[src/rtl/fetch_pc_unit.sv]
// Instruction-fetch front end: PC register, instruction-memory read
// handshake, IF/ID latch, miss draining, redirect and halt handling.
module fetch_pc_unit #(
    parameter int unsigned          WORD_W  = 32,
    parameter logic [WORD_W-1:0]    PC_INIT = '0
) (
    input  logic                CLK,
    input  logic                RST,
    input  logic                ihit,
    input  logic [WORD_W-1:0]   imemload,
    input  logic                pc_mux,
    input  logic [WORD_W-1:0]   final_memaddr,
    input  logic                pc_cntrl,
    input  logic                halt,
    output logic                imemREN,
    output logic [WORD_W-1:0]   imemaddr_req,
    output logic                if_valid,
    output logic [WORD_W-1:0]   if_instr,
    output logic [WORD_W-1:0]   if_pc,
    output logic [WORD_W-1:0]   if_npc
);

    typedef enum logic [1:0] {
        RUN    = 2'd0,
        DRAIN  = 2'd1,
        HALTED = 2'd2
    } state_t;

    localparam logic [WORD_W-1:0] PC_STEP = WORD_W'(4);

    state_t             state, state_n;
    logic [WORD_W-1:0]  pc, pc_n;
    logic [WORD_W-1:0]  stash, stash_n;
    logic               if_valid_n;
    logic [WORD_W-1:0]  if_instr_n, if_pc_n, if_npc_n;
    logic [WORD_W-1:0]  target;
    logic [WORD_W-1:0]  pc_plus4;

    // Redirect targets are word aligned; PC increment wraps naturally.
    always_comb begin
        target   = {final_memaddr[WORD_W-1:2], 2'b00};
        pc_plus4 = pc + PC_STEP;
    end

    // Next-state and next-register values; priority halt > pc_mux > pc_cntrl > ihit.
    always_comb begin
        state_n    = state;
        pc_n       = pc;
        stash_n    = stash;
        if_valid_n = if_valid;
        if_instr_n = if_instr;
        if_pc_n    = if_pc;
        if_npc_n   = if_npc;
        case (state)
            RUN: begin
                if (halt) begin
                    state_n    = HALTED;
                    if_valid_n = 1'b0;
                end else if (pc_mux) begin
                    if_valid_n = 1'b0;
                    if (ihit) begin
                        pc_n = target;
                    end else begin
                        // Miss in flight: let it finish on the old address.
                        stash_n = target;
                        state_n = DRAIN;
                    end
                end else if (!pc_cntrl && ihit) begin
                    if_instr_n = imemload;
                    if_pc_n    = pc;
                    if_npc_n   = pc_plus4;
                    if_valid_n = 1'b1;
                    pc_n       = pc_plus4;
                end
            end
            DRAIN: begin
                if_valid_n = 1'b0;
                if (halt) begin
                    state_n = HALTED;
                end else if (ihit) begin
                    pc_n    = pc_mux ? target : stash;
                    state_n = RUN;
                end else if (pc_mux) begin
                    stash_n = target;
                end
            end
            HALTED: begin
                if_valid_n = 1'b0;
            end
            default: begin
                state_n = RUN;
            end
        endcase
    end

    // State and datapath registers with synchronous reset.
    always_ff @(posedge CLK) begin
        if (RST) begin
            state    <= RUN;
            pc       <= PC_INIT;
            stash    <= '0;
            if_valid <= 1'b0;
            if_instr <= '0;
            if_pc    <= '0;
            if_npc   <= '0;
        end else begin
            state    <= state_n;
            pc       <= pc_n;
            stash    <= stash_n;
            if_valid <= if_valid_n;
            if_instr <= if_instr_n;
            if_pc    <= if_pc_n;
            if_npc   <= if_npc_n;
        end
    end

    // Memory request: the PC is the in-flight address in both RUN and DRAIN.
    always_comb begin
        imemREN      = !RST && (state != HALTED);
        imemaddr_req = pc;
    end

endmodule

[config.mk]
export PLATFORM = ihp-sg13g2
export DESIGN_NAME = fetch_pc_unit
export DESIGN_NICKNAME = d
export VERILOG_FILES = /design/src/rtl/fetch_pc_unit.sv
export SDC_FILE = /design/constraint.sdc
export NUM_CORES = 1
export LEC_CHECK = 0
export ABC_CLOCK_PERIOD_IN_PS = 1200
export BUFFER_PORTS_ARGS = -buffer_cell sg13g2_buf_2
export CORE_ASPECT_RATIO = 0.8
export CORE_MARGIN = 20
export CORE_UTILIZATION = 38
export CTS_CLUSTER_DIAMETER = 120
export CTS_CLUSTER_SIZE = 7
export DETAILED_ROUTE_END_ITERATION = 6
export SLEW_MARGIN = 0
export SYNTH_ARGS = -nofsm -noshare
export SYNTH_HDL_FRONTEND = slang
export SYNTH_SLANG_ARGS = --single-unit
[constraint.sdc]
create_clock -name CLK -period 1.2 [get_ports CLK]
set_input_delay 0.24 -clock CLK [delete_from_list [all_inputs] [get_ports CLK]]
set_output_delay 0.24 -clock CLK [all_outputs]
set_load 0.1 [all_outputs]
==> results of run 1 <==
## worst max-delay path, stage by stage (launching register included)
cell      delay [ps]
dfrbpq_2         180
nand4_1          110
buf_4            110
buf_2            100
or4_1            200
buf_4            100
nor4_1           210
nor3_1            80
a21o_1           110
## sequential cells by signal, indices dropped and copies added (netlist names)
signal	cells
if_pc	32
stash	32
if_npc	30
imemaddr_req	32
state	2
if_instr	32
if_valid	1
## layer usage
metal | track usage | wire length, um
Metal5 | 0 | 0
Metal2 | 0.2100 | 20690
Metal3 | 0.1700 | 20710
Metal4 | 0.0001484 | 1101
## layout make-up
class / instances / area, um^2
Fill cell: 2172 / 16640
Multi-Input combinational cell: 718 / 6675
Sequential cell: 161 / 7938
Timing Repair Buffer: 446 / 4966
Clock inverter: 1 / 5.443
Tie cell: 161 / 1168
Clock buffer: 53 / 1533
Inverter: 22 / 132.5
## logic make-up after synthesis
kind of cell / count (synthesis) / synth area share
multiplexers: 3 / 0.003531
buffers and inverters: 133 / 0.06639
XOR/XNOR: 26 / 0.02448
AO/OA/AOI/OAI: 269 / 0.1666
flip-flops: 161 / 0.5117
other: 1 / 0.0004708
AND/OR/NAND/NOR: 420 / 0.2268
## synth_stat cells (all sizes together)
library cell and n:
nand2 213, dfrbpq 161, a21oi 158, buf 111, o21ai 75, nor2 68
nor3 29, nand3 26, inv 22, nand4 22, xnor2 18, a21o 17
and2 15, a22oi 10, nor2b 10, nor4 10, a221oi 9, and4 8
nand2b 8, xor2 8, and3 4, or4 4, mux2 3, or2 2
or3 1, tiehi 1
## power breakdown
part           internal (uW)  switching (uW)  total [uW]
Clock                   3990            1880        5880
Sequential              7460            53.3        7510
Combinational            475             904        1380
## timing repair
item,4_1_cts,5_1_grt
resized for setup,82,65
setup endpoints to repair,88,128
pin swaps,22,21
setup buffers,8,6
cloned,0,0
endpoints found under the hold margin,0,0
## worst max path at each step
| stage | startpoint | to |
|---|---|---|
| after floorplan | imemaddr_req[6] | imemaddr_req[31] |
| after global placement | imemaddr_req[6] | imemaddr_req[31] |
| after detailed placement | imemaddr_req[6] | imemaddr_req[31] |
| after CTS | imemaddr_req[3] | imemaddr_req[31] |
| after global routing | imemaddr_req[5] | imemaddr_req[31] |
| final | imemaddr_req[5] | imemaddr_req[28] |
## metrics by stage
step,util,setup TNS (ps)
after floorplan,-,-5274
after global placement,0.5111,-2736
after detailed placement,0.5111,-3608
after CTS,0.5633,-1718
after global routing,0.5740,-6400
final,0.5740,-2298
==> impl_metrics.ini, run 1 <==
[run_status]
outcome = complete, but fails checks
violations = fanout limit, setup timing

[cts]
cts_sinks = 161
htreeDepth = 5
cts.reportedPaths.clkPinSlew_ps = 30
postCtsHoldBufs = 0
tritoncts = done
clk_latency_ps = 370
clock-root-buffer = buf_8
cts_buffer_depth = 3
cts_made_buffers = 49

[min_path]
hp-start = imemload[4]
hold_class = primary input to flop
min_to = if_instr[4]
hold_path_depth = 3

[placed_design]
pre_cts_slack_ps = -137.6
dp.cells = 1497
placed_cell_area_mm2 = 0.01997
gp_congestion = 0.4942
portBuffers = 197
dp_hpwl_mm = 33.60

[synth]
syn_area_mm2 = 0.01542
synth_top_area_frac = 0.5117
synth_area_leaders = dfrbpq_1 (51%), nand2_1 (10%), a21oi_1 (9.3%)
syn_area_per_cell_um2 = 15.22
synth_top_area_cell = dfrbpq_1
synth_seq_cells = 161
synth_cell_type_count = 32
ys_seq_area_frac = 0.5117
synthCells = 1013
yosys_warnings = 1

[global_route]
grt_overflow_total = 0
grt_max_degree = 17
grt_pass1_wl_mm = 62.96
grt_util_all_layers = 0.09422
antenna_found_initial = 0
grt_pass1_vias = 8912

[die]
io_pins = 200
nWellTaps = 0
start_util = 0.3946
fp.coreArea_mm2 = 0.03906
die_area_mm2 = 0.05838
die_width_um = 265.2
rows = 46
die_y_um = 220.1

[pwr]
irDropWorstVdd_mv = 12.22
p_per_area_mw_per_mm2 = 658.6
p_leak_uw = 1.191
total_power_uw = 14770

[critical_path]
crit_type = flop to flop
ff2ff_setup_slack_ps = -120
r2r_end = imemaddr_req[28]
worst_ep_arrival_time_ps = 1580
startpoint_type = flop
reg2regPathDepth = 8
crit_required_ps = 1460
r2r_start = imemaddr_req[5]
cp_max_fo = 4
cp-end-kind = flop

[routing]
ant_nets = 0
vias_per_cell = 5.487
post_drt_wl_per_cell_um = 27.21
vias = 8571
dr.first_iter.drc_count = 452
drt_wl_total_mm = 42.51
drc = 0
drtPass1Iterations = 4

[sta]
slew_headroom = 0.8999
final-setup-viol-count = 42
fin_crit_sh = 1.099
drv_fanout = 1
fmax_ghz = 0.7585
finalWorstPathRequiredPeriod_ps = 1318
hold_viol_final = 0
rsz0062_at_grt = yes
fin_ws_ps = -118.4
tightest_slew_ps = 251.0
fin_skew_ps = 6.952
slew_violations = 0
holdWs_ps = 31.54

[final_layout]
finalNonFillerCells = 1562
layout_common_cells = buf_2 (226), nand2_1 (204), tiehi (161)
antennaDiodeCount = 0
fin_area_mm2 = 0.02242
area_growth_pct = 45.43
drive_gt1_frac = 0.2817
final_common_cell = buf_2
nNetsFinal = 1629

[job]
max_cap_viol_count = 0
(Power assumes the default switching activity.)
==> run 2: changes to the inputs <==
--- a/config.mk
+++ b/config.mk
@@ -13,6 +13,7 @@
 export CTS_CLUSTER_DIAMETER = 120
 export CTS_CLUSTER_SIZE = 7
 export DETAILED_ROUTE_END_ITERATION = 6
+export SETUP_SLACK_MARGIN = 0.1
 export SLEW_MARGIN = 0
 export SYNTH_ARGS = -nofsm -noshare
 export SYNTH_HDL_FRONTEND = slang
==> run 2 against run 1 <==
  * The flow still finishes with violations (fanout limit, setup timing)
  * Fmax decreased by 0.53%
  * Clock-buffer cell count increased by 2
  * Via count increased by 4.4%
  * Largest power group unchanged
  * Flip-flop and latch count unchanged
  * Core utilization increased by 7.3 points
  * Largest cell class unchanged
  * Register-to-register slack about the same
  * Critical path type unchanged
  * Die area unchanged
  * Cell count increased by 2.6%
  * Total power increased by 2.2%
  * Critical endpoint is now imemaddr_req[29]
  * Cell area increased by 13%
==> impl_metrics.ini, run 2 (same netlist as run 1, synthesis figures left out) <==
[run_status]
outcome = complete, but fails checks
violations = fanout limit, setup timing

[routing]
drtPass1Iterations = 5
vias_per_cell = 5.581
dr_wl_metal3_mm = 21.31
wl_metal2_mm = 22.55
dr.first_iter.drc_count = 424
drt_wl_total_mm = 45.43
ant_nets = 0
metal4WireLength_mm = 1.481
drc = 0
vias = 8946
post_drt_wl_per_cell_um = 28.34

[final_layout]
fill_cells = 1889
nNetsFinal = 1668
area_growth_pct = 63.96
fin_util = 0.6471
layout_common_cells = buf_2 (205), tiehi (161), buf_1 (133), dfrbpq_1 (133), buf_8 (110)
drive_gt1_frac = 0.4049
final_common_cell = buf_2
antennaDiodeCount = 0
finalNonFillerCells = 1603

[pwr]
total_power_uw = 15090
p_per_area_mw_per_mm2 = 596.9
p_leak_uw = 1.106
irDropWorstVdd_mv = 13.31

[placed_design]
dp.cells = 1491
dp_hpwl_mm = 33.46
gp_congestion = 0.4953
portBuffers = 197

[critical_path]
crit_type = flop to flop
cp_max_fo = 6
worst_ep_arrival_time_ps = 1580
startpoint_type = flop
reg2regPathDepth = 8
crit_required_ps = 1450
ff2ff_setup_slack_ps = -130
cp-end-kind = flop

[global_route]
grt_pass1_wl_mm = 63.35
antenna_found_initial = 0
grt_util_all_layers = 0.09489
grt_max_degree = 17
grt_pass1_vias = 9032
grt_overflow_total = 0

[die]
io_pins = 200
nWellTaps = 0
start_util = 0.3946
die_width_um = 265.2
die_y_um = 220.1
fp.coreArea_mm2 = 0.03906
rows = 46
die_area_mm2 = 0.05838

[sta]
slew_headroom = 0.9008
drv_fanout = 1
fin_ws_ps = -125.5
fin_setup_tns_ps = -1784
fin_skew_ps = 7.896
tightest_slew_ps = 248.8
fin_crit_sh = 1.105
rsz0062_at_grt = yes
final-setup-viol-count = 32
finalWorstPathRequiredPeriod_ps = 1325
fmax_ghz = 0.7544
hold_viol_final = 0
slew_violations = 0

[cts]
clock-root-buffer = buf_8
htreeDepth = 5
clk_latency_ps = 370
cts.reportedPaths.clkPinSlew_ps = 30
cts_made_buffers = 49
cts_buffer_depth = 3
tritoncts = done
cts_sinks = 161

[min_path]
hold_path_depth = 3
hold_class = primary input to flop

[job]
max_cap_viol_count = 0
## run 2: cell count changes in the layout (fill, tap and decap cells not counted), sizes merged
cell,delta
buf,+36
dlygate4sd3,+5
## run 2: area by class of cell
| type | instances | area (um^2) | area share |
|---|---|---|---|
| flip-flops and latches | 161 | 7938 | 0.3141 |
| inverters | 22 | 121.6 | 0.004810 |
| tie cells | 161 | 1168 | 0.04623 |
| multi-input cells | 718 | 7457 | 0.2950 |
| clock inverters | 1 | 5.443 | 0.0002154 |
| repair buffers | 485 | 7036 | 0.2784 |
| clock buffers | 55 | 1548 | 0.06123 |
## run 2: routing by layer
| metal | up-vias | part of all wire | global-route usage |
|---|---|---|---|
| Metal2 | 4131 | 0.50 | 0.2128 |
| Metal5 | - | 0.0019 | 0.001191 |
| Metal4 | 4 | 0.033 | 0.0006680 |
| Metal3 | 241 | 0.47 | 0.1687 |
| Metal1 | 4570 | - | - |
## run 2: critical path, cell delays in order, from the launching register on
cell and delay, ps:
dfrbpq_2 180, nand4_1 110, buf_4 120, nor4_2 220, buf_1 130, buf_2 90
nand3_1 110, a22oi_1 130, a21o_1 120
## run 2: report_power, final
part           switching (uW)  total, uW  internal, uW
clock network            1880       5890          4010
logic                     989       1680           688
registers                64.0       7520          7460
total                    2930      15100         12200
## run 2: through the flow
step	setup WS [ps]	hold slack, ps	cell area, um^2
final	-125.5	37.16	25270
after global routing	-157.4	4.142	25270
after CTS	-74.31	5.054	22910
after detailed placement	-90.24	286.2	20060
after global placement	-82.27	273.0	20060
after floorplan	-274.5	254.5	16950
## run 2: final timing paths
| path | startpoint | endpoint |
|---|---|---|
| setup / recovery | imemaddr_req[3] | imemaddr_req[29] |
| hold / removal | imemload[5] | if_instr[5] |
| hold reg to reg | stash[0] | stash[0] |
| setup reg to reg | imemaddr_req[3] | imemaddr_req[29] |
## run 2: what timing repair did
item                                    in CTS  in global routing
pin swaps                                   41                101
hold endpoints to repair                     0                  5
cloned                                       0                  0
setup buffers                               18                 33
gates resized for setup                    167                293
hold buffers                                 0                  5
endpoints found under the setup margin      91                190
==> run 3: changes to the inputs <==
--- a/config.mk
+++ b/config.mk
@@ -13,6 +13,7 @@
 export CTS_CLUSTER_DIAMETER = 120
 export CTS_CLUSTER_SIZE = 7
 export DETAILED_ROUTE_END_ITERATION = 6
+export GPL_TIMING_DRIVEN = 0
 export SETUP_SLACK_MARGIN = 0.1
 export SLEW_MARGIN = 0
 export SYNTH_ARGS = -nofsm -noshare
==> run 3 against run 2 <==
  * The run still ends with fanout limit, setup timing unresolved
  * Global-route usage is 1.2 points higher
  * Via count is 4.3% higher
  * Critical endpoint is now imemaddr_req[22]
  * Total power is 0.26% higher
  * Fmax is 15% lower
  * Non-clock buffer count is 16 higher
  * Sequential power hardly changed
  * Routed wire length is 13% higher
  * Die area stayed put
==> impl_metrics.ini, run 3 (same netlist as run 1, synthesis figures left out) <==
[final_layout]
finalNonFillerCells = 1619
antennaDiodeCount = 0
layout_common_cells = buf_2 (231), tiehi (161), dfrbpq_1 (132)
drive_gt1_frac = 0.4398
nNetsFinal = 1684
fin_util = 0.6650
area_growth_pct = 68.51
final_common_cell = buf_2
fill_cells = 1813

[sta]
fmax_ghz = 0.6430
slew_violations = 0
rsz0062_at_grt = yes
fin_crit_sh = 1.296
fin_setup_tns_ps = -24260
fin_ws_ps = -355.3
fin_skew_ps = 7.254
drv_fanout = 1
slew_headroom = 0.8457
final-setup-viol-count = 131
finalWorstPathRequiredPeriod_ps = 1555
hold_viol_final = 0
tightest_slew_ps = 386.8

[pwr]
p_leak_uw = 1.083
total_power_uw = 15130
irDropWorstVdd_mv = 10.14
p_per_area_mw_per_mm2 = 582.3

[min_path]
hp-start = imemload[7]
hold_class = primary input to flop

[die]
fp.coreArea_mm2 = 0.03906
rows = 46
io_pins = 200
start_util = 0.3946
die_width_um = 265.2
die_area_mm2 = 0.05838
die_y_um = 220.1
nWellTaps = 0

[placed_design]
portBuffers = 195
dp.cells = 1439
pre_cts_slack_ps = -795.2
gp_congestion = 0.4955
dp_hpwl_mm = 37.31

[critical_path]
r2r_end = imemaddr_req[22]
crit_required_ps = 1440
r2r_start = imemaddr_req[2]
cp-end-kind = flop
cp_max_fo = 5
ff2ff_setup_slack_ps = -360
crit_type = flop to flop
worst_ep_arrival_time_ps = 1800
reg2regPathDepth = 13
cp-endpoint = imemaddr_req[22]
startpoint_type = flop
startpoint = imemaddr_req[2]

[routing]
dr_wl_metal3_mm = 23.04
drc = 0
vias = 9327
vias_per_cell = 5.761
drt_wl_total_mm = 51.30
dr.first_iter.drc_count = 772
drtPass1Iterations = 5
ant_nets = 0
metal4WireLength_mm = 2.856
wl_metal2_mm = 25.30
post_drt_wl_per_cell_um = 31.69

[cts]
cts.reportedPaths.clkPinSlew_ps = 30
clock-root-buffer = buf_8
cts_made_buffers = 49
cts_sinks = 161
clk_latency_ps = 370
htreeDepth = 5
tritoncts = done
cts_buffer_depth = 3

[job]
max_cap_viol_count = 0

[global_route]
grt_max_degree = 17
grt_pass1_vias = 9213
grt_pass1_wl_mm = 69.62
grt_overflow_total = 0
grt_util_all_layers = 0.1069
antenna_found_initial = 0

[run_status]
violations = fanout limit, setup timing
outcome = complete, but fails checks
run 3: changes by cell type in the layout (fill, tap and decap cells not counted), moves of 10 or more:
| cell | delta |
|---|---|
| a21oi_1 | -14 |
| buf_1 | -16 |
| nand2_1 | -12 |
| nand2_2 | +12 |
| buf_2 | +26 |
| a21oi_2 | +14 |
| buf_16 | +10 |
run 3: worst min path at each step:
stage	to	cells past startpoint
floorplan	stash[0]	1
global placement	stash[0]	1
detailed placement	stash[0]	1
CTS	if_instr[1]	3
global route	if_instr[12]	3
finish	if_instr[7]	3
run 3: cell type report:
class	count	area, um^2	area share
buffer	110	1978	0.07613
clock buffer	55	1548	0.05958
clock inverter	1	5.443	0.0002095
inverter	22	119.8	0.004610
multi-input combinational	718	7581	0.2918
sequential	161	7940	0.3057
tie	161	1168	0.04498
timing repair buffer	391	5637	0.2170
run 3: metal layers:
metal	part of all wire	GRT usage
Metal5	0.0021	0
Metal4	0.056	0.002820
Metal3	0.45	0.1824
Metal2	0.49	0.2488
run 3: critical path, cell delays in order, from the launching register on:
cell,delay (ps)
dfrbpq_2,190
buf_8,80
buf_16,60
nand4_1,90
buf_4,110
buf_16,80
buf_1,70
nor4_2,90
buf_2,140
buf_2,90
nand3_1,100
buf_2,130
o21ai_1,100
o21ai_1,90
run 3: what timing repair did:
| item | 4_1_cts | 5_1_grt |
|---|---|---|
| resized for setup | 364 | 235 |
| endpoints found under the setup margin | 167 | 171 |
| pin swaps | 121 | 102 |
| hold endpoints to repair | 0 | 0 |
| hold buffers | 0 | 0 |
| gates cloned | 0 | 0 |
| setup buffers | 81 | 44 |
run 3: per-stage QoR:
stage | area, um^2 | hold slack (ps)
floorplan | 16950 | 254.5
global placement | 18720 | 277.5
detailed placement | 19230 | 281.7
CTS | 23900 | 8.247
global route | 25980 | 7.003
finish | 25980 | 42.69
run 3: power breakdown:
group	switching, uW	internal, uW
registers	63.8	7460
logic	1050	669
clock network	1880	4010
